$ cat config.mk
export PLATFORM = asap7
export DESIGN_NAME = riscv_wb
export DESIGN_NICKNAME = d
export VERILOG_FILES = /design/src/rtl/riscv_wb.sv
export SDC_FILE = /design/constraint.sdc
export NUM_CORES = 2
export LEC_CHECK = 0
export ABC_AREA = 1
export BUFFER_PORTS_ARGS = -buffer_cell BUFx2_ASAP7_75t_R
export CAP_MARGIN = 5
export CORE_MARGIN = 1
export CORE_UTILIZATION = 30
export CORNER = BC
export CTS_CLUSTER_SIZE = 8
export DETAILED_ROUTE_END_ITERATION = 6
export GPL_ROUTABILITY_DRIVEN = 0
export GPL_TIMING_DRIVEN = 0
export SLEW_MARGIN = 0
export SYNTH_ARGS = -nofsm -noshare
export SYNTH_HDL_FRONTEND = slang
export SYNTH_SLANG_ARGS = --single-unit
$ cat constraint.sdc
# times in ps, capacitances in fF
create_clock -name clk -period 310 [get_ports clk]
set_input_delay 62 -clock clk [delete_from_list [all_inputs] [get_ports clk]]
set_output_delay 62 -clock clk [all_outputs]
set_load 1 [all_outputs]
$ cat src/rtl/riscv_wb.sv
// Writeback stage and register file: ALU results are written directly, loads
// go through a request/ack handshake with data memory before writeback.
module riscv_wb #(
  parameter int XLEN    = 32,
  parameter int TIMEOUT = 15
) (
  input  logic            rst,
  input  logic            clk,
  input  logic            ex_valid,
  input  logic [4:0]      rd,
  input  logic [XLEN-1:0] result,
  input  logic [2:0]      funct3,
  input  logic            memfetch,
  output logic            mem_req,
  output logic [XLEN-1:0] mem_addr,
  input  logic            mem_ack,
  input  logic [XLEN-1:0] mem_rdata,
  output logic            stall,
  output logic [XLEN-1:0] regs [32],
  output logic            wb_we,
  output logic [4:0]      wb_rd,
  output logic [XLEN-1:0] wb_data,
  output logic            exception
);

  typedef enum logic {S_IDLE, S_WAIT} state_t;

  state_t          r_state, w_next;
  logic [3:0]      r_cnt;
  logic [4:0]      r_rd;
  logic [2:0]      r_f3;
  logic [1:0]      r_off;
  logic [XLEN-1:0] r_addr;

  logic            w_legal, w_start, w_we, w_exc, w_last;
  logic [4:0]      w_wrd;
  logic [XLEN-1:0] w_wdata, w_load_data;

  function automatic logic load_legal(input logic [2:0] f3, input logic [1:0] off);
    case (f3)
      3'b000, 3'b100: return 1'b1;
      3'b001, 3'b101: return ~off[0];
      3'b010:         return off == 2'b00;
      default:        return 1'b0;
    endcase
  endfunction

  function automatic logic [XLEN-1:0] load_extend(input logic [2:0] f3, input logic [1:0] off,
                                                  input logic [XLEN-1:0] rdata);
    logic [XLEN-1:0] lane;
    lane = rdata >> {off, 3'b000};
    case (f3[1:0])
      2'b00:   return {{(XLEN-8){~f3[2] & lane[7]}}, lane[7:0]};
      2'b01:   return {{(XLEN-16){~f3[2] & lane[15]}}, lane[15:0]};
      default: return lane;
    endcase
  endfunction

  assign w_legal     = load_legal(funct3, result[1:0]);
  assign w_start     = (r_state == S_IDLE) && ex_valid && memfetch && w_legal;
  assign w_last      = (r_cnt == 4'(TIMEOUT - 1));
  assign w_load_data = load_extend(r_f3, r_off, mem_rdata);
  assign mem_addr    = r_addr;

  always_ff @(posedge clk) begin
    if (rst) r_state <= S_IDLE;
    else     r_state <= w_next;
  end

  always_comb begin
    w_next = r_state;
    case (r_state)
      S_IDLE:  if (w_start) w_next = S_WAIT;
      S_WAIT:  if (mem_ack || w_last) w_next = S_IDLE;
      default: w_next = S_IDLE;
    endcase
  end

  always_comb begin
    mem_req = (r_state == S_WAIT);
    stall   = (r_state == S_WAIT);
  end

  // Writeback selection: ALU result from IDLE, extended load data from WAIT
  always_comb begin
    w_we    = 1'b0;
    w_exc   = 1'b0;
    w_wrd   = rd;
    w_wdata = result;
    case (r_state)
      S_IDLE: begin
        if (ex_valid && !memfetch)     w_we  = (rd != 5'd0);
        else if (ex_valid && !w_legal) w_exc = 1'b1;
      end
      S_WAIT: begin
        w_wrd   = r_rd;
        w_wdata = w_load_data;
        if (mem_ack)     w_we  = (r_rd != 5'd0);
        else if (w_last) w_exc = 1'b1;
      end
      default: ;
    endcase
  end

  always_ff @(posedge clk) begin
    if (rst) begin
      for (int i = 0; i < 32; i++) regs[i] <= '0;
      wb_we     <= 1'b0;
      wb_rd     <= '0;
      wb_data   <= '0;
      exception <= 1'b0;
      r_cnt     <= '0;
      r_addr    <= '0;
    end else begin
      if (w_we) begin
        regs[w_wrd] <= w_wdata;
        wb_rd       <= w_wrd;
        wb_data     <= w_wdata;
      end
      wb_we     <= w_we;
      exception <= w_exc;
      if (w_start) begin
        r_cnt  <= '0;
        r_addr <= {result[XLEN-1:2], 2'b00};
      end else if (r_state == S_WAIT && !mem_ack) begin
        r_cnt <= r_cnt + 4'd1;
      end
    end
  end

  // Load descriptor is pure data, captured at load start only
  always_ff @(posedge clk) begin
    if (w_start) begin
      r_rd  <= rd;
      r_f3  <= funct3;
      r_off <= result[1:0];
    end
  end

endmodule

* Word-level counts from Yosys, hierarchy flattened
Cells that the tools add are included.
Cells by class: $add $sub $neg 1, multipliers 0, div/mod/pow operators 0, magnitude comparators 2, eq/ne operators 6, shift-type cells 1, multiplexer cells 18, bitwise operators 6, reductions and logical operators 19
Operators by type and width (count):
- $bwmux 1024 | 1
- $demux 32 s5 | 1
- $mux 32 | 2
- $pmux 32 s2 | 1
- $shr 32x5->32 | 1
- $reduce_bool 5->1 | 2
- $mux 1 | 8
- $logic_and 1x1->1 | 7
- $eq 3x3->1 const B | 2
- $ge 6x6->1 const B | 1
- $lt 6x1->1 const B | 1
- $not 5->6 | 1
- $pmux 1 s2 | 3
- $reduce_or 2->1 | 3
- $mux 5 | 1
- $add 4x1->4 const B | 1
- $eq 4x4->1 const B | 1
- $logic_not 2->1 | 2
- $eq 3x1->1 const B | 1
- $eq 3x2->1 const B | 1
- $logic_not 1->1 | 3
- $logic_not 3->1 | 1
- $not 1->1 | 3
- $pmux 1 s3 | 1
- 3 further kinds | 4
Storage, ports and cells: flip-flop bits (word level) 1108, bits in latches 0, bits in writable memories 0, memory bits (read-only) 0, output and inout port bits 1097, word-level logic and storage cells 95, memories kept 0

* Longest topological paths before layout
depth after elaboration 8, gate-level depth with buffers 11, depth with buffers taken out 8

* Worst setup path before layout
OpenSTA, ideal clock, no wires.
kind reg-to-reg, from register r_state, in the netlist mem_req, to register regs[276] (netlist name), setup time 14.8 ps, data arrival time 228.1 ps, data required time 295.2 ps, path slack 67.1 ps, cell stages (with the launch flop) 11, buffers on the path 3, cell sequence DFFHQNx1 > BUFx6f > NOR2x1 > NOR2x1 > BUFx6f > AND3x2 > INVx2 > NOR2x1 > BUFx3 > OAI21x1 > AOI21x1
Between the ends: cells in the longest elaborated chain, start to end 7, elaborated cells between the ends (all ways) 11
RTL lines:
- start, declared | RTL line 28 | state_t r_state, w_next;
- start signal, assigned | RTL line 67 | else r_state <= w_next;
- $mux 5 | RTL line 90 | case (r_state)
- $not 5->6 (not written as such) | RTL line 116 | regs[w_wrd] <= w_wdata;
- $ge 6x6->1 (not written as such) or $lt 6x1->1 (tied branches) | RTL line 116
- $logic_and 1x1->1 (not written as such) | RTL line 116
- $mux 32 (not written as such) | RTL line 116
- $demux 32 s5 | RTL line 116
- $bwmux 1024 | RTL line 116
- end signal, assigned by index | RTL line 116
- end, declared | RTL line 19 | output logic [XLEN-1:0] regs [32],
Several ways; a longest one is shown, not always the timed one. A chain may end at the register's enable or synchronous reset.

* Worst setup path after layout
from register r_off[0], to register regs[374] (netlist name)
Between the ends: cells in the longest elaborated chain, start to end 5, elaborated cells between the ends (all ways) 6
RTL lines:
- start, declared | RTL line 32 | logic [1:0] r_off;
- start signal, assigned | RTL line 136 | r_off <= result[1:0];
- $shr 32x5->32 (*) | RTL line 51 | lane = rdata >> {off, 3'b000};
- $and 1x1->1, on equally long branches | RTL line 54, 53
- $pmux 32 s2 (*) | RTL line 52 | case (f3[1:0])
- $mux 32 (*) | RTL line 90
- $bwmux 1024 (*) | RTL line 116
Mark *: on every way between the ends. The rest lies on a longest branch, timed or not.

==> run metrics <==
Nets=7105; All-Layer GR Usage=0.132; synth top area cells=DFFHQNx1, AOI21x1, OAI21x1; top_reg_cell synth=DFFHQNx1; post-route antenna net violation count=0; CP startpoint kind=register; layout cell share with drive strength beyond 1=0.302; critical path class=reg -> reg; PnR Total Power=between 0.015 and 0.02 W; DPL Wire Length=about 22000 um; routed len/inst=slightly below 4 um; clock-pin slew on the worst setup and hold paths=9 ps; slowest CP cell=OAI21x1; area delta synth->final=26.3%; period utilization=0.988; Num Clock Sinks=around 1100; WP data arrival=roughly 380 ps; Max Clk Rate=3270 MHz; Min-Delay Path Class=in -> reg; Seq pwr share=0.335; CTS tree=done; Worst path max stage delay=roughly 47 ps; status=complete, no violations; RSZ-0062 raised after global routing=true; P_sw=0.00368 W; unique cell type count in the Yosys netlist=31; FFs w/ async S/R, synth=0; Pre-antenna DRT Iters=5; WP data required=389 ps; max-slew violation count=0; Starting Density=0.302; register area share after synthesis=0.444; Post-Syn Area=~700 sq um; pwr/cell area=approximately 18000 nW/um^2; Setup Viol. Count Final=0; initial DRC count=738; diode count=0; clock latency on the worst-skew pair=roughly 94 ps; post-synthesis cell count=around 5500; total gr overflow=0; Num CTS Buffers=roughly 150; Die Y-Extent=50.5 um; overall routed net length=approximately 29000 um; syn_area_per_cell=around 0.13 sq um; Buffers & Inverters on Critical Path=6; Layout Skew=between 10 and 15 ps; CP endpoint kind=register; Max IR drop VDD=slightly above 0.01 V; post-synth top area cell=DFFHQNx1; io pins=~1200; crit-path leading delay family=buffers and inverters; commonest non-fill, non-tap cells in the layout=BUFx2, INVx1, DFFHQNx1; Sw Ratio=0.226; final worst slack=roughly 3.8 ps; Worst Max-Slew Pin Slew=around 120 ps; Power Internal=between 0.01 and 0.015 W; cell mode on critical path=BUFx6f; Fin. Hold Viols=0; row cnt=179; routed vias/inst=7.58; DRC Markers=0; area share of the largest cell type after synthesis=0.444; Chip Width=between 50 and 60 um; die footprint=around 2600 sq um; Fillers=11160; Leakage=between 500 and 600 nW; critical-path maximum fanout=10; vias in the first global route=between 40000 and 50000; crit-path cells=BUFx6f > INVx4 > NAND2x1 > AOI21x1 > OAI21x1 > BUFx6f > AOI21x1 > BUFx6f > BUFx6f > OAI21x1 > BUFx4f > AOI21x1; setup_tns=0 ps; Rel. slew slack=0.616; largest net degree at the start of global routing=17; Multi-input gate area=303 sq um; clock share of power=0.572; YS warnings=1; H-tree depth=4; first-pass GRT wire length=~38000 um; core footprint=roughly 2300 sq um; commonest non-fill, non-tap cell in the layout=BUFx2; CTS root buffer=BUFx16f; Reg area=about 310 sq um; Vias=approximately 57000; Max Cap Viol=0; Gate power share=0.093; number of I/O port buffers=~1100; Period minus WS final=a little over 300 ps; Seq cells post-synth=approximately 1100; CTS max path bufs=3; Setup WS pre-CTS=-22.9 ps
power groups by stage:
stage | Clock [W] | Combinational (W) | Sequential, W
6_report | 0.00930 | 0.00151 | 0.00546
5_1_grt | 0.00956 | 0.00156 | 0.00545
4_1_cts | 0.00936 | 0.00149 | 0.00546
3_5_place_dp | 0 | 0.00142 | 0.00559
3_3_place_gp | 0 | 0.00142 | 0.00559
2_1_floorplan | 0 | 0.000998 | 0.00558
tightest hold or removal path, cell delays in order:
cell      delay, ps
BUFx2            12
OAI21x1           9
AOI21x1          22
NOR2x1           13
AOI211x1          9
routing by layer:
layer / part of all wire / up-vias / routed length [um] / global-route usage
M1: - / 20107 / - / -
M2: 0.37 / 31565 / 10900 / 0.292
M3: 0.46 / 4089 / 13300 / 0.255
M4: 0.12 / 1016 / 3570 / 0.0619
M5: 0.046 / 16 / 1340 / 0.0376
M6: 0.00052 / 2 / 15 / 0
M7: 0.00096 / - / 28 / 0.00108
worst paths after layout:
kind / startpoint / depth (start not counted) / to / slack [ps]
setup / recovery: r_off[0] / 12 / regs[374] / 4
hold / removal: mem_rdata[3] / 5 / regs[867] / 19
setup reg to reg: r_off[0] / 12 / regs[374] / 4
hold reg to reg: regs[326] / 1 / regs[326] / 36
through the flow:
step	utilization	cells	instance area (sq um)	hold slack, ps
6_report	0.381	7490	893	18.7
5_1_grt	0.381	7490	893	14.9
4_1_cts	0.380	7463	890	0.520
3_5_place_dp	0.343	7123	805	36.2
3_3_place_gp	0.343	7122	804	36.0
2_1_floorplan	-	5536	708	35.1
state kept, by name (all words and copies together), names as in the netlist:
register,flops
mem_req,1
wb_data,32
r_off,2
mem_addr,30
r_f3,3
wb_rd,5
exception,1
r_rd,5
wb_we,1
regs,992
r_cnt,4
logic make-up after synthesis:
logic type             count (synthesis)  synth area share
flip-flops                          1076             0.444
AND/OR/NAND/NOR                      669            0.0921
other                                  1         0.0000619
AO/OA/AOI/OAI                       2116             0.336
buffers and inverters               1641             0.128
cell usage after synthesis, types with 14 or more instances:
| cell | n |
|---|---|
| NOR2x1 | 432 |
| BUFx3 | 93 |
| BUFx2 | 369 |
| OR2x2 | 25 |
| OA21x2 | 33 |
| AND2x2 | 17 |
| BUFx6f | 23 |
| DFFHQNx1 | 1076 |
| INVx1 | 1126 |
| BUFx4f | 16 |
| AO21x1 | 330 |
| AOI21x1 | 1005 |
| NOR2x2 | 14 |
| OAI21x1 | 735 |
| NOR3x1 | 56 |
| NAND2x1 | 92 |
cell type report:
class	instances	area share
buffer	506	0.0462
clock buffer	155	0.0758
clock inverter	13	0.00426
inverter	1135	0.0558
multi-input combinational	2785	0.339
sequential	1076	0.351
tap	448	0.0146
tie	34	0.00167
timing repair buffer	1338	0.111
timing repair:
item / 4_1_cts / 5_1_grt
pin swaps: 7 / 10
hold endpoints to repair: 56 / 0
gates cloned: 0 / 0
hold buffers: 155 / 0
setup endpoints to repair: 306 / 72
setup buffers: 17 / 27
resized for setup: 26 / 10
No activity file was read; power rests on OpenSTA's default activity.
